[src/rtl/board_pkg.sv]
// Shared constants and types for the game-board row transmitter.
// A row packs COLS cells of CW bits; column c occupies bits [CW*c +: CW].
package board_pkg;

  localparam int ROWS = 20;
  localparam int COLS = 10;
  localparam int CW   = 3;
  localparam int IDXW = 5;

  typedef logic [CW-1:0] color_t;

  typedef enum logic [CW-1:0] {
    EMPTY  = 3'd0,
    CYAN   = 3'd1,
    BLUE   = 3'd2,
    ORANGE = 3'd3,
    YELLOW = 3'd4,
    GREEN  = 3'd5,
    PURPLE = 3'd6,
    RED    = 3'd7
  } piece_color_e;

  typedef color_t [COLS-1:0] row_t;

  typedef enum logic [1:0] {
    IDLE = 2'd0,
    PICK = 2'd1,
    SEND = 2'd2
  } state_t;

  // Overlay one cell onto a row image.
  function automatic row_t merge_cell(input row_t r, input logic [3:0] col, input color_t c);
    row_t m;
    m      = r;
    m[col] = c;
    return m;
  endfunction

endpackage

[src/rtl/board_row_tx_if.sv]
// Row bus between the transmitter (master) and the Graphics module (slave).
// Handshake: master raises bus_valid with bus_data/bus_index and holds all three
// stable until an edge samples bus_valid && bus_ack; bus_ack with bus_valid low is ignored.
interface board_row_tx_if;

  board_pkg::row_t                   bus_data;
  logic [board_pkg::IDXW-1:0]        bus_index;
  logic                              bus_valid;
  logic                              bus_ack;

  modport master (
    output bus_data,
    output bus_index,
    output bus_valid,
    input  bus_ack
  );

  modport slave (
    input  bus_data,
    input  bus_index,
    input  bus_valid,
    output bus_ack
  );

endinterface

[src/rtl/lowest_dirty_enc.sv]
// Combinational priority encoder: index of the lowest set bit of a dirty vector.
module lowest_dirty_enc #(
  parameter int N  = 20,
  parameter int IW = 5
) (
  input  logic [N-1:0]  dirty,
  output logic          found,
  output logic [IW-1:0] idx
);

  // Scan downward so the lowest set bit is the last one to win.
  always_comb begin
    found = 1'b0;
    idx   = '0;
    for (int i = N - 1; i >= 0; i--) begin
      if (dirty[i]) begin
        found = 1'b1;
        idx   = IW'(i);
      end
    end
  end

endmodule

[src/rtl/board_row_tx.sv]
// Shadow playfield written by the CPU; after each frame_sync every dirty row is
// streamed to Graphics over the row bus, lowest row index first.
module board_row_tx
  import board_pkg::*;
(
  input  logic             clk,
  input  logic             rst,
  input  logic             cell_we,
  input  logic [IDXW-1:0]  cell_row,
  input  logic [3:0]       cell_col,
  input  color_t           cell_color,
  input  logic             clear_req,
  input  logic             frame_sync,
  board_row_tx_if.master   bus,
  output logic             busy,
  output state_t           state_dbg
);

  localparam logic [IDXW:0] ROW_LIM = (IDXW + 1)'(ROWS);
  localparam logic [3:0]    COL_LIM = 4'(COLS);

  row_t            board [ROWS];
  logic [ROWS-1:0] dirty;
  logic [ROWS-1:0] dirty_nxt;
  state_t          state;
  state_t          state_nxt;
  logic            hold;
  logic            found;
  logic [IDXW-1:0] pick_idx;
  logic            wr_ok;
  logic            hit_cur;
  logic            load;
  logic            ack_take;
  row_t            snap;

  assign wr_ok = cell_we && ({1'b0, cell_row} < ROW_LIM) && (cell_col < COL_LIM);

  // A write to the in-flight row (or a clear) must keep that row dirty past its ack.
  assign hit_cur = clear_req || (wr_ok && (cell_row == bus.bus_index));

  lowest_dirty_enc #(
    .N  (ROWS),
    .IW (IDXW)
  ) u_enc (
    .dirty (dirty),
    .found (found),
    .idx   (pick_idx)
  );

  always_comb begin
    state_nxt = state;
    load      = 1'b0;
    ack_take  = 1'b0;
    case (state)
      IDLE: if (frame_sync) state_nxt = PICK;
      PICK: begin
        if (found) begin
          load      = 1'b1;
          state_nxt = SEND;
        end else begin
          state_nxt = IDLE;
        end
      end
      SEND: begin
        if (bus.bus_ack) begin
          ack_take  = 1'b1;
          state_nxt = PICK;
        end
      end
      default: state_nxt = IDLE;
    endcase
  end

  // Snapshot of the picked row as it will look after this edge's update.
  always_comb begin
    snap = board[pick_idx];
    if (clear_req) begin
      snap = '0;
    end else if (wr_ok && (cell_row == pick_idx)) begin
      snap = merge_cell(board[pick_idx], cell_col, cell_color);
    end
  end

  always_comb begin
    dirty_nxt = dirty;
    if (ack_take && !hold && !hit_cur) dirty_nxt[bus.bus_index] = 1'b0;
    if (wr_ok) dirty_nxt[cell_row] = 1'b1;
    if (clear_req) dirty_nxt = '1;
  end

  always_ff @(posedge clk or negedge rst) begin
    if (!rst) begin
      state         <= IDLE;
      dirty         <= '1;
      hold          <= 1'b0;
      bus.bus_valid <= 1'b0;
      bus.bus_data  <= '0;
      bus.bus_index <= '0;
      for (int r = 0; r < ROWS; r++) board[r] <= '0;
    end else begin
      state <= state_nxt;
      dirty <= dirty_nxt;
      if (clear_req) begin
        for (int r = 0; r < ROWS; r++) board[r] <= '0;
      end else if (wr_ok) begin
        board[cell_row][cell_col] <= cell_color;
      end
      if (load) begin
        hold          <= 1'b0;
        bus.bus_valid <= 1'b1;
        bus.bus_data  <= snap;
        bus.bus_index <= pick_idx;
      end else begin
        if (state == SEND && hit_cur) hold <= 1'b1;
        if (ack_take) bus.bus_valid <= 1'b0;
      end
    end
  end

  assign busy      = (state != IDLE);
  assign state_dbg = state;

endmodule

[src/flat_wrapper.sv]
// flat-port wrapper written by rule: the top's interface ports become plain ports
module board_row_tx_flat import board_pkg::*;
  (clk, rst, cell_we, cell_row, cell_col, cell_color, clear_req, frame_sync, busy, state_dbg, bus_bus_data, bus_bus_index, bus_bus_valid, bus_bus_ack);
  board_row_tx_if bus_i ();
  input  logic clk;
  input  logic rst;
  input  logic cell_we;
  input  logic [IDXW-1:0] cell_row;
  input  logic [3:0] cell_col;
  input  color_t cell_color;
  input  logic clear_req;
  input  logic frame_sync;
  output logic busy;
  output state_t state_dbg;
  output wire logic [$bits(bus_i.bus_data)-1:0] bus_bus_data;
  output wire logic [$bits(bus_i.bus_index)-1:0] bus_bus_index;
  output wire logic [$bits(bus_i.bus_valid)-1:0] bus_bus_valid;
  input wire logic [$bits(bus_i.bus_ack)-1:0] bus_bus_ack;
  assign bus_bus_data = bus_i.bus_data;
  assign bus_bus_index = bus_i.bus_index;
  assign bus_bus_valid = bus_i.bus_valid;
  assign bus_i.bus_ack = bus_bus_ack;
  board_row_tx u_core (.clk(clk), .rst(rst), .cell_we(cell_we), .cell_row(cell_row), .cell_col(cell_col), .cell_color(cell_color), .clear_req(clear_req), .frame_sync(frame_sync), .bus(bus_i), .busy(busy), .state_dbg(state_dbg));
endmodule
[config.mk]
export PLATFORM = ihp-sg13g2
export DESIGN_NAME = board_row_tx_flat
export DESIGN_NICKNAME = d
export VERILOG_FILES = /design/src/rtl/board_pkg.sv /design/src/rtl/board_row_tx_if.sv /design/src/rtl/lowest_dirty_enc.sv /design/src/rtl/board_row_tx.sv /design/src/flat_wrapper.sv
export SDC_FILE = /design/constraint.sdc
export NUM_CORES = 1
export LEC_CHECK = 0
export BUFFER_PORTS_ARGS = -buffer_cell sg13g2_buf_4
export CORE_UTILIZATION = 56
export CTS_CLUSTER_DIAMETER = 30
export DETAILED_ROUTE_END_ITERATION = 8
export GPL_TIMING_DRIVEN = 0
export PLACE_DENSITY = 0.78
export SYNTH_ARGS = -nofsm -noshare
export SYNTH_HDL_FRONTEND = slang
export SYNTH_HIERARCHICAL = 1
export SYNTH_SLANG_ARGS = --single-unit
export TNS_END_PERCENT = 1
[constraint.sdc]
create_clock -name clk -period 1.66 [get_ports clk]
set_input_delay 0.166 -clock clk [delete_from_list [all_inputs] [get_ports clk]]
set_output_delay 0.166 -clock clk [all_outputs]
set_load 0.1 [all_outputs]
[ihp-sg13g2_excerpts/config.mk]
# Excerpt of ihp-sg13g2/config.mk
# A value set with ?= is a default, which the design's own settings replace.
export DONT_USE_CELLS += \
sg13g2_lgcp_1 \
sg13g2_sighold \
sg13g2_slgcp_1 \
sg13g2_dfrbp_2
export IO_PLACER_V ?= Metal2
export IO_PLACER_H ?= Metal3
export MIN_ROUTING_LAYER    ?= Metal2
export MAX_ROUTING_LAYER    ?= Metal5
[ihp-sg13g2_excerpts/tech.lef]
# Excerpt of ihp-sg13g2/lef/sg13g2_tech.lef
LAYER Metal2
  TYPE ROUTING ;
  DIRECTION VERTICAL ;
  PITCH 0.48 ;
  WIDTH 0.20 ;
END Metal2
LAYER Metal3
  TYPE ROUTING ;
  DIRECTION HORIZONTAL ;
  PITCH 0.42 ;
  WIDTH 0.20 ;
END Metal3
LAYER Metal4
  TYPE ROUTING ;
  DIRECTION VERTICAL ;
  PITCH 0.48 ;
  WIDTH 0.20 ;
END Metal4
LAYER Metal5
  TYPE ROUTING ;
  DIRECTION HORIZONTAL ;
  PITCH 0.42 ;
  WIDTH 0.20 ;
END Metal5
# Excerpt of ihp-sg13g2/lef/sg13g2_stdcell.lef
SITE CoreSite
  CLASS CORE ;
  SIZE 0.48 BY 3.78 ;
END CoreSite
[ihp-sg13g2_excerpts/setRC.tcl]
# Excerpt of ihp-sg13g2/setRC.tcl
# kohm/um and pF/um, for estimates until the routed wires are extracted.
set_layer_rc -layer Metal2 -resistance 2.53519E-03 -capacitance 1.69121E-04
set_layer_rc -layer Metal3 -resistance 1.54329E-03 -capacitance 1.82832E-04
set_layer_rc -layer Metal4 -resistance 6.31424E-04 -capacitance 1.66454E-04
set_layer_rc -layer Metal5 -resistance 6.84051E-04 -capacitance 8.57431E-05
set_wire_rc -signal -resistance 2.07259E-03 -capacitance 1.73072E-04
set_wire_rc -clock -resistance 2.48603E-03 -capacitance 1.44812E-04
[ihp-sg13g2_excerpts/cells.lib]
/* An excerpt, not the whole library; the values are those that the flow read. It holds, for a
   selection of cell families, the type with the most total area after synthesis of the first run.
   It also covers part of the worst setup path after layout of the first run. Some of that path's
   arcs have their delay table, with only the index points near the path's slews and loads. Where
   several tables fit an arc's edges, the slowest sets its delay; tables that set no delay on this
   path are left out. Further tables are examples, with their first few index points only.
   Everything else is left out. */
/* ihp-sg13g2/lib/sg13g2_stdcell_typ_1p20V_25C.lib */
library (sg13g2_stdcell_typ_1p20V_25C) {
  delay_model : table_lookup;
  capacitive_load_unit (1,pf);
  leakage_power_unit : "1pW";
  time_unit : "1ns";
  voltage_unit : "1V";
  nom_temperature : 25;
  nom_voltage : 1.2;
  operating_conditions (sg13g2_stdcell_typ_1p20V_25C) {
    process : 1;
    temperature : 25;
    voltage : 1.2;
  }
  power_lut_template (POWER_7x7ds1) {
    variable_1 : input_transition_time;
    variable_2 : total_output_net_capacitance;
  }
  lu_table_template (TIMING_DELAY_7x7ds1) {
    variable_1 : input_net_transition;
    variable_2 : total_output_net_capacitance;
  }
  power_lut_template (passive_POWER_7x1ds1) {
    variable_1 : input_transition_time;
  }
  cell (sg13g2_a21o_1) {
    area : 12.7008;
    pin (X) {
      direction : "output";
      function : "((A1*A2)+B1)";
      timing () {
        related_pin : "A1";
        timing_sense : positive_unate;
        timing_type : combinational;
        when : "!B1";
        cell_fall (TIMING_DELAY_7x7ds1) {
          index_1 ("0.174, 0.3294, 0.6408");
          index_2 ("0.001, 0.0234");
          values ( \
            "0.142003, 0.208081", \
            "0.171254, 0.24099", \
            "0.209216, 0.28636" \
          );
        }
      }
    }
    pin (A1) {
      direction : "input";
      capacitance : 0.00271758;
    }
    pin (A2) {
      direction : "input";
      capacitance : 0.00280734;
    }
    pin (B1) {
      direction : "input";
      capacitance : 0.00263163;
    }
  }
  cell (sg13g2_a21oi_1) {
    area : 9.072;
    cell_leakage_power : 114.477;
    pin (Y) {
      direction : "output";
      function : "!((A1*A2)+B1)";
    }
    pin (A1) {
      direction : "input";
      capacitance : 0.00301392;
    }
    pin (A2) {
      direction : "input";
      capacitance : 0.00304949;
    }
    pin (B1) {
      direction : "input";
      capacitance : 0.00287829;
    }
  }
  cell (sg13g2_buf_16) {
    area : 45.36;
    pin (X) {
      direction : "output";
      function : "A";
      timing () {
        related_pin : "A";
        timing_sense : positive_unate;
        timing_type : combinational;
        cell_rise (TIMING_DELAY_7x7ds1) {
          index_1 ("0.0186, 0.0966");
          index_2 ("0.001, 0.3744");
          values ( \
            "0.0559696, 0.129942", \
            "0.09361, 0.168776" \
          );
        }
      }
    }
    pin (A) {
      direction : "input";
      capacitance : 0.0170499;
    }
  }
  cell (sg13g2_dfrbpq_1) {
    area : 48.9888;
    cell_leakage_power : 510.516;
    pin (Q) {
      direction : "output";
      function : "IQ";
      timing () {
        related_pin : "CLK";
        timing_sense : non_unate;
        timing_type : rising_edge;
        cell_rise (TIMING_DELAY_7x7ds1) {
          index_1 ("0.0186, 0.0966");
          index_2 ("0.001, 0.0234");
          values ( \
            "0.156312, 0.221556", \
            "0.193883, 0.259702" \
          );
        }
      }
    }
    pin (CLK) {
      direction : "input";
      capacitance : 0.00276968;
      internal_power () {
        rise_power (passive_POWER_7x1ds1) {
          index_1 ("0.0186, 0.0966, 0.174");
          values ( \
            "0.0110468, 0.0106605, 0.0106869" \
          );
        }
      }
    }
    pin (D) {
      direction : "input";
      capacitance : 0.00141962;
    }
    pin (RESET_B) {
      direction : "input";
      capacitance : 0.00508666;
    }
    ff (IQ,IQN) {
      clear : "RESET_B'";
      clocked_on : "CLK";
      next_state : "D";
    }
  }
  cell (sg13g2_inv_2) {
    area : 7.2576;
    pin (Y) {
      direction : "output";
      function : "!(A)";
      timing () {
        related_pin : "A";
        timing_sense : negative_unate;
        timing_type : combinational;
        cell_fall (TIMING_DELAY_7x7ds1) {
          index_1 ("0.0186, 0.0966");
          index_2 ("0.001, 0.0468");
          values ( \
            "0.0173028, 0.0716669", \
            "0.0342181, 0.117249" \
          );
        }
      }
    }
    pin (A) {
      direction : "input";
      capacitance : 0.00567488;
    }
  }
  cell (sg13g2_mux4_1) {
    area : 38.1024;
    cell_leakage_power : 464.975;
    pin (X) {
      direction : "output";
      function : "(A0*(!S0*!S1))+(A1*(S0*!S1))+(A2*(!S0*S1))+(A3*(S0*S1))";
      timing () {
        related_pin : "S0";
        timing_sense : negative_unate;
        timing_type : combinational;
        when : "(A2 * !A3 * S1)";
        cell_fall (TIMING_DELAY_7x7ds1) {
          index_1 ("0.0186, 0.0966");
          index_2 ("0.001, 0.0234, 0.039");
          values ( \
            "0.194835, 0.275779, 0.316005", \
            "0.234428, 0.315231, 0.355565" \
          );
        }
      }
      internal_power () {
        related_pin : "S1";
        rise_power (POWER_7x7ds1) {
          index_1 ("0.0186, 0.0966");
          index_2 ("0.001, 0.0234");
          values ( \
            "0.00743647, 0.00773567", \
            "0.00772987, 0.00809227" \
          );
        }
      }
    }
    pin (A0) {
      direction : "input";
      capacitance : 0.0027824;
    }
    pin (A1) {
      direction : "input";
      capacitance : 0.00275974;
    }
    pin (A2) {
      direction : "input";
      capacitance : 0.00278105;
    }
    pin (A3) {
      direction : "input";
      capacitance : 0.00284281;
    }
    pin (S0) {
      direction : "input";
      capacitance : 0.00824878;
    }
    pin (S1) {
      direction : "input";
      capacitance : 0.00501805;
    }
  }
  cell (sg13g2_nand2_1) {
    area : 7.2576;
    pin (Y) {
      direction : "output";
      function : "!(A*B)";
      timing () {
        related_pin : "B";
        timing_sense : negative_unate;
        timing_type : combinational;
        cell_rise (TIMING_DELAY_7x7ds1) {
          index_1 ("0.0186, 0.0966, 0.174");
          index_2 ("0.001, 0.0234, 0.039");
          values ( \
            "0.0264791, 0.090237, 0.133536", \
            "0.0522366, 0.133473, 0.178013", \
            "0.0659379, 0.1681, 0.217453" \
          );
        }
      }
    }
    pin (A) {
      direction : "input";
      capacitance : 0.00288593;
    }
    pin (B) {
      direction : "input";
      capacitance : 0.00297812;
    }
  }
  cell (sg13g2_nand2b_1) {
    area : 9.072;
    cell_leakage_power : 128.618;
    pin (Y) {
      direction : "output";
      function : "!(!A_N*B)";
    }
    pin (A_N) {
      direction : "input";
      capacitance : 0.00224218;
    }
    pin (B) {
      direction : "input";
      capacitance : 0.00302537;
    }
  }
  cell (sg13g2_nor4_2) {
    area : 21.7728;
    pin (Y) {
      direction : "output";
      function : "!(A+B+C+D)";
      timing () {
        related_pin : "A";
        timing_sense : negative_unate;
        timing_type : combinational;
        cell_fall (TIMING_DELAY_7x7ds1) {
          index_1 ("0.174, 0.3294");
          index_2 ("0.001, 0.0468");
          values ( \
            "0.0820734, 0.169756", \
            "0.110979, 0.227688" \
          );
        }
      }
    }
    pin (A) {
      direction : "input";
      capacitance : 0.00575888;
    }
    pin (B) {
      direction : "input";
      capacitance : 0.00571716;
    }
    pin (C) {
      direction : "input";
      capacitance : 0.00567206;
    }
    pin (D) {
      direction : "input";
      capacitance : 0.00553397;
    }
  }
}
-- The excerpt's cells in the synthesized netlist of the first run
- cells by type (library cell ; count ; area (µm²)):
    dfrbpq_1 ; 659 ; 32283.6
    mux4_1 ; 150 ; 5715.4
    a21oi_1 ; 392 ; 3556.2
    nand2b_1 ; 378 ; 3429.2
    nand2_1 ; 437 ; 3171.6
    buf_16 ; 14 ; 635.0
    a21o_1 ; 33 ; 419.1
    nor4_2 ; 2 ; 43.5
    types not in the excerpt (27) ; 1396 ; 15624.4
    total ; 3461 ; 64878.1

-- Slew, load and delay along the final worst setup path of the first run
With extracted wires. A load is pins plus wire; the timer also models wire resistance, so a delay can differ from the table's value at that load.
- path type: register to register
- launch clock arrival: 0.4205 ns
- arc by arc (library cell ; pins ; edge in and out ; input wire delay (ns) ; input transition (ns) ; output load (pF) ; cell delay (ns) ; arrival at the output (ns)):
    dfrbpq_1 ; CLK to Q ; rise to rise ; 0.0000 ; 0.0204 ; 0.0082 ; 0.1780 ; 0.5986
    inv_2 ; A to Y ; rise to fall ; 0.0001 ; 0.0431 ; 0.0122 ; 0.0381 ; 0.6367
    nand2b_1 ; A_N to Y ; fall to fall ; 0.0002 ; 0.0280 ; 0.0108 ; 0.1084 ; 0.7453
    a221oi_1 ; B1 to Y ; fall to rise ; 0.0002 ; 0.0762 ; 0.0110 ; 0.2058 ; 0.9514
    nor4_2 ; A to Y ; rise to fall ; 0.0002 ; 0.1982 ; 0.0081 ; 0.1009 ; 1.0524
    o21ai_1 ; A1 to Y ; fall to rise ; 0.0001 ; 0.0659 ; 0.0141 ; 0.1773 ; 1.2298
    buf_8 ; A to X ; rise to rise ; 0.0004 ; 0.1715 ; 0.0752 ; 0.1455 ; 1.3757
    buf_16 ; A to X ; rise to rise ; 0.0049 ; 0.0550 ; 0.0355 ; 0.0802 ; 1.4608
    buf_16 ; A to X ; rise to rise ; 0.0012 ; 0.0242 ; 0.1233 ; 0.0779 ; 1.5400
    buf_16 ; A to X ; rise to rise ; 0.0122 ; 0.0489 ; 0.0304 ; 0.0763 ; 1.6286
    buf_16 ; A to X ; rise to rise ; 0.0006 ; 0.0227 ; 0.0735 ; 0.0711 ; 1.7002
    buf_1 ; A to X ; rise to rise ; 0.0026 ; 0.0313 ; 0.0110 ; 0.0844 ; 1.7873
    mux4_1 ; S0 to X ; rise to fall ; 0.0001 ; 0.0533 ; 0.0138 ; 0.2585 ; 2.0458
    nand2_1 ; B to Y ; fall to rise ; 0.0003 ; 0.0713 ; 0.0249 ; 0.1235 ; 2.1696
    nand4_1 ; C to Y ; rise to fall ; 0.0008 ; 0.1153 ; 0.0243 ; 0.3003 ; 2.4707
    a21o_1 ; A1 to X ; fall to fall ; 0.0009 ; 0.2957 ; 0.0030 ; 0.1709 ; 2.6425
- arrival: 2.6425 ns
- data required time: 1.9649 ns
- path slack: -0.6776 ns

==> summary.txt, run 1 <==
Run status
  • Outcome: finished with violations
  • Failing checks: fanout limit, setup timing

STA
  • Final Critical Period: 2.34 ns
  • Max transition margin: 0.811
  • Final WS setup: -0.678 ns
  • # setup viols final: 223
  • Final critical-path share of the clock period: 1.41
  • Worst-Margin Slew: 0.475 ns
  • Max-fanout violation count: 1
  • Max Clk Rate: 428 MHz
  • Skew final: roughly 0.019 ns
  • TNS Setup: -28.20 ns
  • Final slew viol count: 0
  • WHS: around 0.19 ns
  • Unrepaired setup endpoints after global routing: yes
  • Final Hold Viols: 0

Synth
  • Mapped Avg Cell Area: 18.7 um2
  • Synthesized flop and latch total: 659
  • Post-synth cell types: 35
  • Register area share after synthesis: 0.498
  • Main synth FF type: dfrbpq_1
  • Syn Nets: 3479
  • Cell Area, Synth: 64900 um2
  • Synth Warn #: 5
  • Synth Instances: 3461

Min path
  • Hold Path Class: in -> reg
  • WHS Path Cells: 5

Cells and area
  • Most frequent cells in the layout: 652 x dfrbpq_1, 538 x buf_1, 422 x nand2_1
  • Commonest non-fill, non-tap cell in the layout: dfrbpq_1
  • Post-Route Utilization: 0.733
  • Area growth syn-to-layout: 29.3%
  • Diode count: 0
  • Final nets: 4210
  • Layout cell share with drive strength beyond 1: 0.206

Worst setup path
  • FF-to-FF path depth: 15
  • CP required: ~2.0 ns
  • CP peak stage delay: 0.30 ns
  • CP Max Fanout: 8
  • Worst setup SP type: flop
  • Most frequent CP cell: buf_16
  • Crit path cell chain: inv_2 -> nand2b_1 -> a221oi_1 -> nor4_2 -> o21ai_1 -> buf_8 -> buf_16 -> buf_16 -> buf_16 -> buf_16 -> buf_1 -> mux4_1 -> nand2_1 -> nand4_1 -> a21o_1
  • Worst EP arrival: 2.64 ns
  • CP Class: reg -> reg
  • Slowest cell on crit path: nand4_1
  • Nature of the critical path endpoint: flop

Floorplanning
  • # rows: 89
  • Die W: 375 um
  • Die outline height: 375 um
  • Die area: 141000 um2
  • Starting density of the core: 0.567
  • Tap Cells: 0
  • IO Pins: 57
  • Core ar.: roughly 110000 um2

Detailed routing
  • Vias: 35.0k
  • Total wire length: 221000 um
  • 1st-iter DRT viols: 4375
  • Routed Antenna Nets: 0
  • DR vias/cell: 8.07
  • Wire per inst: between 50 and 60 um
  • DRT Pass-1 Iters: 6
  • Residual DRC count: 0

GRT
  • Pin count of the biggest net entering global routing: 17
  • Tot GR Track Use: 0.195
  • Initial antenna violation count: 0
  • Number of global-route vias before repair: between 30k and 40k
  • Total gr overflow: 0
  • First-pass GRT wire length: 299000 um

Clock tree
  • CTS buffer count: 231
  • Reg clk slew, reported paths: 0.02 ns
  • Root buffer cell: buf_16
  • CTS Buffer Depth: 4
  • CTS tree: done
  • Worst-Skew Late Latency: 0.42 ns
  • Maximum level of the CTS H-tree: 5
  • Sink Count: around 660

Place
  • IO buf count: 42
  • Detailed Place HPWL: 155000 um
  • Final RePlAce weighted congestion: 0.657

Pwr
  • Leakage: 2.79 uW
  • Maximum vdd drop: 29.7 mV
  • Pwr Density: ~670 nW/um2

Run
  • Max-cap violations: 0
[cells in the mapped netlist (6+ instances only)]
cell      count  area, um2
dfrbpq_1    659      32300
nand2_1     437       3170
a21oi_1     392       3560
nand2b_1    378       3430
buf_1       204       1480
o21ai_1     172       1560
mux2_1      151       2740
mux4_1      150       5720
nand3b_1    135       1710
nor2b_1     135       1220
nor3_2      121       1980
buf_2       108        980
nand4_1      82        893
and2_1       46        417
nor2_2       41        446
buf_4        34        494
a21o_1       33        419
a22oi_1      31        336
inv_1        30        163
nor2_1       28        203
nand3_1      23        209
buf_16       14        635
buf_8        11        259
nor4_1       11        120
or2_1         8       72.6
xnor2_1       6       87.1
[repair_timing]
action,4_1_cts,5_1_grt
hold endpoints to repair,3,0
resized for setup,293,61
setup buffers,63,29
endpoints found under the setup margin,318,144
pin swaps,77,33
hold buffers,2,0
[layer usage]
metal	GRT usage	vias up	wire (um)
Metal3	0.291	3579	88800
Metal1	-	14400	-
Metal2	0.425	16600	86300
Metal4	0.0695	498	38300
Metal5	0.0136	-	7170
[critical path: cells and delay by family, from the launching register on]
| family | cells | cell delay [ns] |
|---|---|---|
| buffers and inverters | 7 | 0.58 |
| muxes | 1 | 0.26 |
| AOI/OAI and AO/OA | 3 | 0.56 |
| and+or+nand+nor | 4 | 0.63 |
| DFF | 1 | 0.18 |
[through the flow]
step | worst slack [ns] | power (uW) | cell area [um2] | cells
detailed placement | -1.63 | 24400 | 68300 | 3870
CTS | -0.500 | 55400 | 83300 | 4308
global route | -0.751 | 56700 | 83900 | 4337
floorplan | -0.00154 | 23200 | 65000 | 3461
global placement | -3.28 | 24400 | 65700 | 3503
finish | -0.678 | 56100 | 83900 | 4337
[registers in the layout, indices dropped and copies added (netlist names)]
name                  cells
u_core/board            600
u_core/bus.bus_data      30
u_core/dirty             20
u_core/bus.bus_index      5
u_core/state_dbg          2
u_core/bus.bus_valid      1
u_core/hold               1
[area by class of cell]
class | instances | area [um2]
sequential | 659 | 32300
multi-input combinational | 2401 | 28700
clock buffer | 277 | 11800
buffer | 367 | 4630
fill | 4047 | 30500
timing repair buffer | 502 | 5450
inverter | 30 | 221
clock inverter | 101 | 662
[power breakdown]
part | switching, uW | internal, uW
Sequential | 31.1 | 21600
Clock | 8110 | 23000
Combinational | 2050 | 1250
[path summary, 6_finish.rpt]
| path | start | endpoint | slack [ns] |
|---|---|---|---|
| setup / recovery | u_core/dirty[18] | u_core/bus.bus_data[17] | -0.68 |
| hold / removal | cell_row[0] | u_core/board[178] | 0.19 |
| setup reg to reg | u_core/dirty[18] | u_core/bus.bus_data[17] | -0.68 |
| hold reg to reg | u_core/board[222] | u_core/board[222] | 0.30 |
| max in group asynchronous | rst | u_core/board[294] | -0.08 |
| min in group asynchronous | rst | u_core/board[580] | 0.58 |
[cell families after synthesis]
logic type	Yosys count	synth area share
AOI/OAI and AO/OA	632	0.0914
xor gates and xnor gates	10	0.00224
buffers and inverters	401	0.0618
DFF	659	0.498
muxes	301	0.130
and+or+nand+nor	1458	0.217
No activity file was read; power rests on OpenSTA's default activity.
==> run 2: changes to the inputs <==
- CORE_UTILIZATION: 56 -> 57
- CTS_BUF_LIST: unset -> sg13g2_buf_8
- PLACE_DENSITY: 0.78 -> 0.79
==> run 2 against run 1 <==
Compared with the run above:
- highest routed layer unchanged
- utilization shrank 3.7 points
- the flow still finishes with violations (fanout limit, setup timing)
- die area decreased by 1.6%
- worst hold slack lost 0.068 ns
- wire length down 7.5%
- critical path depth is 1 lower
==> summary.txt, run 2 (synthesis gave the netlist of run 1 again) <==
STA
  • # setup viols final: 117 (was 223)
  • Final Critical Period: 2.31 ns (was 2.34 ns)
  • Max transition margin: 0.811 (about the same)
  • Final Hold Viols: 0 (unchanged)
  • Final critical-path share of the clock period: 1.39 (was 1.41)
  • Skew final: 0.0139 ns (was 0.0188 ns)
  • TNS Setup: -18.59 ns (was -28.20 ns)
  • Final WS setup: -0.652 ns (was -0.678 ns)
  • Unrepaired setup endpoints after global routing: yes (unchanged)
  • Worst-Margin Slew: 0.475 ns (about the same)
  • Max-fanout violation count: 1 (unchanged)
  • Final slew viol count: 0 (unchanged)
  • Max Clk Rate: 433 MHz (was 428 MHz)

Floorplanning
  • Starting density of the core: 0.579 (was 0.567)
  • Core ar.: 112000 um2 (was 114000 um2)
  • Die outline height: 372 um (was 375 um)
  • Die area: 139000 um2 (was 141000 um2)
  • # rows: 88 (was 89)
  • IO Pins: 57 (unchanged)
  • Tap Cells: 0 (unchanged)
  • Die W: 372 um (was 375 um)

GRT
  • Tot GR Track Use: 0.186 (was 0.195)
  • GRT Metal4 Usage: 0.0483 (was 0.0695)
  • Busiest layer in global routing: Metal2 (unchanged)
  • Initial antenna violation count: 0 (unchanged)
  • Number of global-route vias before repair: 31.3k (was 32.4k)
  • Metal2 usage in global routing: 0.410 (was 0.425)
  • Pin count of the biggest net entering global routing: 17 (unchanged)
  • Total gr overflow: 0 (unchanged)
  • Grt Metal3 use: 0.289 (was 0.291)
  • First-pass GRT wire length: 281000 um (was 299000 um)

Detailed routing
  • Wire per inst: 47.5 um (was 50.9 um)
  • DRT Pass-1 Iters: 5 (was 6)
  • Total wire length: 204000 um (was 221000 um)
  • Routed Antenna Nets: 0 (unchanged)
  • DR vias/cell: 7.79 (was 8.07)
  • Vias: 33.5k (was 35.0k)
  • 1st-iter DRT viols: 3833 (was 4375)
  • Residual DRC count: 0 (unchanged)

Clock tree
  • CTS Buffer Depth: 4 (unchanged)
  • CTS tree: done (unchanged)
  • Sink Count: 659 (unchanged)
  • Worst-Skew Late Latency: 0.47 ns (was 0.42 ns)
  • Root buffer cell: buf_8 (was buf_16)
  • Reg clk slew, reported paths: 0.03 ns (was 0.02 ns)
  • Maximum level of the CTS H-tree: 5 (unchanged)
  • CTS buffer count: 227 (was 231)

Place
  • Detailed Place HPWL: 155000 um (about the same)
  • Post-place setup slack: -1.57 ns (was -1.63 ns)
  • DP Cell Count: 3864 (was 3870)
  • IO buf count: 42 (unchanged)
  • Final RePlAce weighted congestion: 0.624 (was 0.657)

Pwr
  • Combinational share of power: 0.070 (was 0.059)
  • Psw: 8190 uW (was 10200 uW)
  • Leakage: 2.78 uW (was 2.79 uW)
  • Register share of total power: 0.499 (was 0.386)
  • Maximum vdd drop: 17.5 mV (was 29.7 mV)
  • Sw frac: 0.189 (was 0.182)
  • Int Power: 35200 uW (was 45900 uW)
  • Clock power share: 0.431 (was 0.555)
  • Tot Pwr: 43400 uW (was 56100 uW)
  • Pwr Density: 555 nW/um2 (was 668 nW/um2)

Cells and area
  • Area growth syn-to-layout: 20.4% (was 29.3%)
  • Max reg flops: 600 (unchanged)
  • Register area: 32300 um2 (about the same)
  • Final nets: 4172 (was 4210)
  • Diode count: 0 (unchanged)
  • Non-Filler Instances: 4299 (was 4337)
  • Reg with most FFs: u_core/board (unchanged)
  • Layout cell share with drive strength beyond 1: 0.201 (was 0.206)
  • Area occupied by multi-input gates: 28700 um2 (about the same)
  • Biggest regs: u_core/board x600, u_core/bus.bus_data x30, u_core/dirty x20 (unchanged)
  • Commonest non-fill, non-tap cell in the layout: dfrbpq_1 (unchanged)
  • Filler cells: 4578 (was 4047)
  • Most frequent cells in the layout: 655 x dfrbpq_1, 513 x buf_1, 428 x nand2_1 (was 652 x dfrbpq_1, 538 x buf_1, 422 x nand2_1)

Worst setup path
  • Worst path top cell family by delay: compound AO/OA/AOI/OAI gates (was simple AND/OR/NAND/NOR gates)
  • Slowest cell on crit path: nand4_1 (unchanged)
  • CP peak stage delay: 0.37 ns (was 0.30 ns)
  • Most frequent CP cell: buf_8 (was buf_16)
  • Worst setup SP type: flop (unchanged)
  • Nature of the critical path endpoint: flop (unchanged)
  • Worst EP arrival: 2.65 ns (was 2.64 ns)
  • CP Max Fanout: 8 (unchanged)
  • CP required: 2.00 ns (was 1.96 ns)
  • CP Class: reg -> reg (unchanged)
  • Crit path buf inv count: 6 (was 7)
  • Crit path cell chain: inv_2 -> nand2b_1 -> a221oi_1 -> nor4_2 -> o21ai_1 -> buf_8 -> buf_8 -> buf_4 -> buf_16 -> nor2b_2 -> buf_8 -> a22oi_1 -> nand4_1 -> a21o_1 (was inv_2 -> nand2b_1 -> a221oi_1 -> nor4_2 -> o21ai_1 -> buf_8 -> buf_16 -> buf_16 -> buf_16 -> buf_16 -> buf_1 -> mux4_1 -> nand2_1 -> nand4_1 -> a21o_1)

Run
  • Max-cap violations: 0 (unchanged)

Min path
  • Hold Path Class: in -> reg (unchanged)

Run status
  • Outcome: finished with violations (unchanged)
  • Failing checks: fanout limit, setup timing (unchanged)
[run 2: cell types whose count changed in the layout (fill, tap and decap cells not counted), sizes merged]
cell | previous run | this run
buf | 1144 | 1110
inv | 131 | 127
[run 2: timing repair]
item	4_1_cts	5_1_grt
hold buffers	2	0
pin swaps	63	35
setup buffers	50	13
setup endpoints to repair	312	108
resized for setup	278	36
endpoints found under the hold margin	3	0
cloned	0	0
[run 2: worst min-delay path, stage by stage]
cell and delay, ns:
buf_4 0.08, nor2b_1 0.06, nand4_1 0.06, buf_2 0.11, o21ai_1 0.06
[run 2: power groups by stage]
stage          logic (uW)  registers [uW]  clock network (uW)
3_5_place_dp         2640           21800                   0
2_1_floorplan        1300           22000                   0
3_3_place_gp         2320           22100                   0
5_1_grt              3100           21600               19200
4_1_cts              2850           21600               18400
6_report             3030           21600               18700
[run 2: area by class of cell]
class	instances	share of cell area
flip-flops and latches	659	0.413
multi-input cells	2401	0.368
clock buffers	277	0.0836
repair buffers	468	0.0657
plain buffers	367	0.0586
clock inverters	97	0.00859
inverters	30	0.00256
[run 2: stage by stage]
| stage | hold WS, ns | cell area [um2] | utilization |
|---|---|---|---|
| finish | 0.117 | 78100 | 0.697 |
| global route | 0.0585 | 78100 | 0.697 |
| CTS | 0.0527 | 77800 | 0.694 |
| detailed placement | 0.287 | 68300 | 0.609 |
| global placement | 0.282 | 65700 | 0.586 |
| floorplan | 0.249 | 65000 | - |
[run 2: layer usage]
layer   part of all wire  wire (um)  up-vias
Metal1                 -          -    14300
Metal2              0.40      82600    16000
Metal3              0.42      86500     2899
Metal5             0.026       5410        -
Metal4              0.14      29500      365
[run 2: final timing paths]
path                            slack (ns)         startpoint                       to  cells after the start
worst min register to register        0.29  u_core/board[146]        u_core/board[146]                      2
worst min-delay path                  0.12        cell_row[0]        u_core/board[177]                      5
min in group asynchronous             0.33                rst        u_core/board[272]                      3
worst max-delay path                 -0.65   u_core/dirty[18]  u_core/bus.bus_data[16]                     14
max in group asynchronous             0.35                rst         u_core/board[16]                      6
worst max register to register       -0.65   u_core/dirty[18]  u_core/bus.bus_data[16]                     14
==> run 3: changes to the inputs <==
- CAP_MARGIN: unset -> 10
- PLACE_DENSITY: 0.79 -> 0.78
==> run 3 against run 2 <==
Compared with the run above:
- the run still ends with fanout limit, setup timing unresolved
- wire length fell by 1.7%
- first-iteration DRC count shrank 1.6%
- via count shrank 1.9%
- count of clock-buffer cells in the layout down 7
- clock power barely moved
- worst hold slack improved by 0.014 ns
- power decreased by 0.60%
- sequential share of layout area up 0.25 points
- critical path type unchanged
- die area is the same
- register-to-register slack improved by 0.04 ns
- utilization shrank 0.42 points
==> summary.txt, run 3 (synthesis gave the netlist of run 1 again) <==
Run status
  • Outcome: finished with violations (unchanged)
  • Failing checks: fanout limit, setup timing (unchanged)

Cells and area
  • Final non-filler cell area: 77600 um2 (was 78100 um2)
  • Layout cell share with drive strength beyond 1: 0.195 (was 0.201)
  • Commonest non-fill, non-tap cell in the layout: dfrbpq_1 (unchanged)
  • Filler cells: 4727 (was 4578)
  • Biggest regs: u_core/board x600, u_core/bus.bus_data x30, u_core/dirty x20 (unchanged)
  • Area growth syn-to-layout: 19.7% (was 20.4%)
  • Final nets: 4178 (was 4172)
  • Max reg flops: 600 (unchanged)
  • Reg with most FFs: u_core/board (unchanged)
  • Diode count: 0 (unchanged)
  • Most frequent cells in the layout: 656 x dfrbpq_1, 527 x buf_1, 428 x nand2_1 (was 655 x dfrbpq_1, 513 x buf_1, 428 x nand2_1)

Pwr
  • Clock power share: 0.427 (was 0.431)
  • Sw frac: 0.189 (about the same)
  • Maximum vdd drop: 10.2 mV (was 17.5 mV)
  • Leakage: 2.77 uW (was 2.78 uW)
  • Tot Pwr: 43100 uW (was 43400 uW)
  • Pwr Density: 555 nW/um2 (about the same)
  • Register share of total power: 0.502 (was 0.499)
  • Int Power: 34900 uW (was 35200 uW)
  • Combinational share of power: 0.072 (was 0.070)
  • Psw: 8150 uW (was 8190 uW)

Detailed routing
  • Routed Antenna Nets: 0 (unchanged)
  • 1st-iter DRT viols: 3773 (was 3833)
  • DR vias/cell: 7.64 (was 7.79)
  • Vias: 32.9k (was 33.5k)
  • Total wire length: 201000 um (was 204000 um)
  • Wire per inst: 46.6 um (was 47.5 um)
  • Residual DRC count: 0 (unchanged)
  • DRT Pass-1 Iters: 8 (was 5)

STA
  • Max Clk Rate: 441 MHz (was 433 MHz)
  • TNS Setup: -17.64 ns (was -18.59 ns)
  • Final Critical Period: 2.27 ns (was 2.31 ns)
  • Worst-Margin Slew: 0.501 ns (was 0.475 ns)
  • WHS: 0.131 ns (was 0.117 ns)
  • Max-fanout violation count: 1 (unchanged)
  • Max transition margin: 0.800 (was 0.811)
  • Skew final: 0.0201 ns (was 0.0139 ns)
  • Final Hold Viols: 0 (unchanged)
  • Unrepaired setup endpoints after global routing: yes (unchanged)
  • Final slew viol count: 0 (unchanged)
  • # setup viols final: 104 (was 117)
  • Final WS setup: -0.610 ns (was -0.652 ns)
  • Final critical-path share of the clock period: 1.37 (was 1.39)

Clock tree
  • Worst-Skew Late Latency: 0.47 ns (about the same)
  • Maximum level of the CTS H-tree: 5 (unchanged)
  • CTS Buffer Depth: 4 (unchanged)
  • Sink Count: 659 (unchanged)
  • CTS buffer count: 227 (unchanged)
  • Root buffer cell: buf_8 (unchanged)
  • CTS tree: done (unchanged)
  • Reg clk slew, reported paths: 0.03 ns (about the same)

GRT
  • Initial antenna violation count: 0 (unchanged)
  • Pin count of the biggest net entering global routing: 17 (unchanged)
  • Total gr overflow: 0 (unchanged)
  • Tot GR Track Use: 0.183 (was 0.186)
  • Number of global-route vias before repair: 30.9k (was 31.3k)
  • First-pass GRT wire length: 275000 um (was 281000 um)

Worst setup path
  • CP Max Fanout: 8 (unchanged)
  • CP required: 2.00 ns (about the same)
  • Nature of the critical path endpoint: flop (unchanged)
  • Most frequent CP cell: buf_1 (was buf_8)
  • Slowest cell on crit path: a22oi_1 (was nand4_1)
  • Crit path cell chain: inv_4 -> buf_1 -> nor2_1 -> o21ai_1 -> nand3_1 -> a221oi_1 -> buf_2 -> buf_1 -> nor2b_1 -> buf_2 -> buf_4 -> and2_1 -> buf_1 -> buf_4 -> a22oi_1 -> nand4_1 -> a21o_1 (was inv_2 -> nand2b_1 -> a221oi_1 -> nor4_2 -> o21ai_1 -> buf_8 -> buf_8 -> buf_4 -> buf_16 -> nor2b_2 -> buf_8 -> a22oi_1 -> nand4_1 -> a21o_1)
  • Worst setup SP type: flop (unchanged)
  • Worst EP arrival: 2.61 ns (was 2.65 ns)
  • CP peak stage delay: 0.20 ns (was 0.37 ns)
  • CP Class: reg -> reg (unchanged)

Place
  • Placed inst area: 68300 um2 (about the same)
  • Final RePlAce weighted congestion: 0.618 (was 0.624)
  • Post-place setup slack: -1.51 ns (was -1.57 ns)
  • IO buf count: 42 (unchanged)
  • Detailed Place HPWL: 154000 um (was 155000 um)

Run
  • Max-cap violations: 0 (unchanged)

Floorplanning
  • # rows: 88 (unchanged)
  • Tap Cells: 0 (unchanged)
  • Die W: 372 um (unchanged)
  • Die area: 139000 um2 (unchanged)
  • Die outline height: 372 um (unchanged)
  • Core ar.: 112000 um2 (unchanged)
  • IO Pins: 57 (unchanged)
  • Starting density of the core: 0.579 (unchanged)

Min path
  • Hold Path Class: in -> reg (unchanged)
## run 3: changes by cell type in the layout (fill, tap and decap cells not counted), sizes merged
cell / delta
inv: +3
buf: -1
## run 3: metrics by stage
stage / instances / util
detailed placement: 3872 / 0.610
global route: 4301 / 0.693
finish: 4301 / 0.693
CTS: 4284 / 0.688
global placement: 3503 / 0.586
floorplan: 3461 / -
## run 3: final cells by class
class	count	area (um2)	share of cell area
clock buffers	270	6370	0.0820
inverters	30	196	0.00252
multi-input cells	2401	28700	0.369
clock inverters	100	711	0.00916
plain buffers	369	4480	0.0577
flip-flops and latches	659	32300	0.416
repair buffers	472	4920	0.0634
## run 3: path summary, 6_finish.rpt
kind                       slack, ns  depth (start not counted)               from                      end
max in group asynchronous       0.24                          7                rst        u_core/board[425]
hold reg to reg                 0.29                          2  u_core/board[190]        u_core/board[190]
hold / removal                  0.13                          5        cell_row[0]        u_core/board[178]
min in group asynchronous       0.60                          4                rst         u_core/board[22]
setup / recovery               -0.61                         17   u_core/dirty[11]  u_core/bus.bus_data[13]
setup reg to reg               -0.61                         17   u_core/dirty[11]  u_core/bus.bus_data[13]
## run 3: worst max-delay path: cells and delay by family, from the launching register on
kind	cells	cell delay, ns
compound gates	4	0.54
flops	1	0.19
buf+inv	8	0.84
simple gates	5	0.56
## run 3: timing repair
item,4_1_cts,5_1_grt
hold endpoints to repair,3,0
setup buffers,42,17
cloned,0,0
hold buffers,2,0
pin swaps,60,34
gates resized for setup,233,40
endpoints found under the setup margin,307,114
## run 3: power groups by stage
stage | clock network (uW) | logic, uW | registers (uW)
floorplan | 0 | 1300 | 22000
global placement | 0 | 2310 | 22100
detailed placement | 0 | 2630 | 21800
CTS | 18100 | 2800 | 21600
global route | 19000 | 3150 | 21600
finish | 18400 | 3090 | 21600
## run 3: layer usage
layer / track usage / wire length, um
Metal4: 0.0494 / 27200
Metal3: 0.288 / 86100
Metal5: 0.0134 / 5740
Metal2: 0.393 / 81600
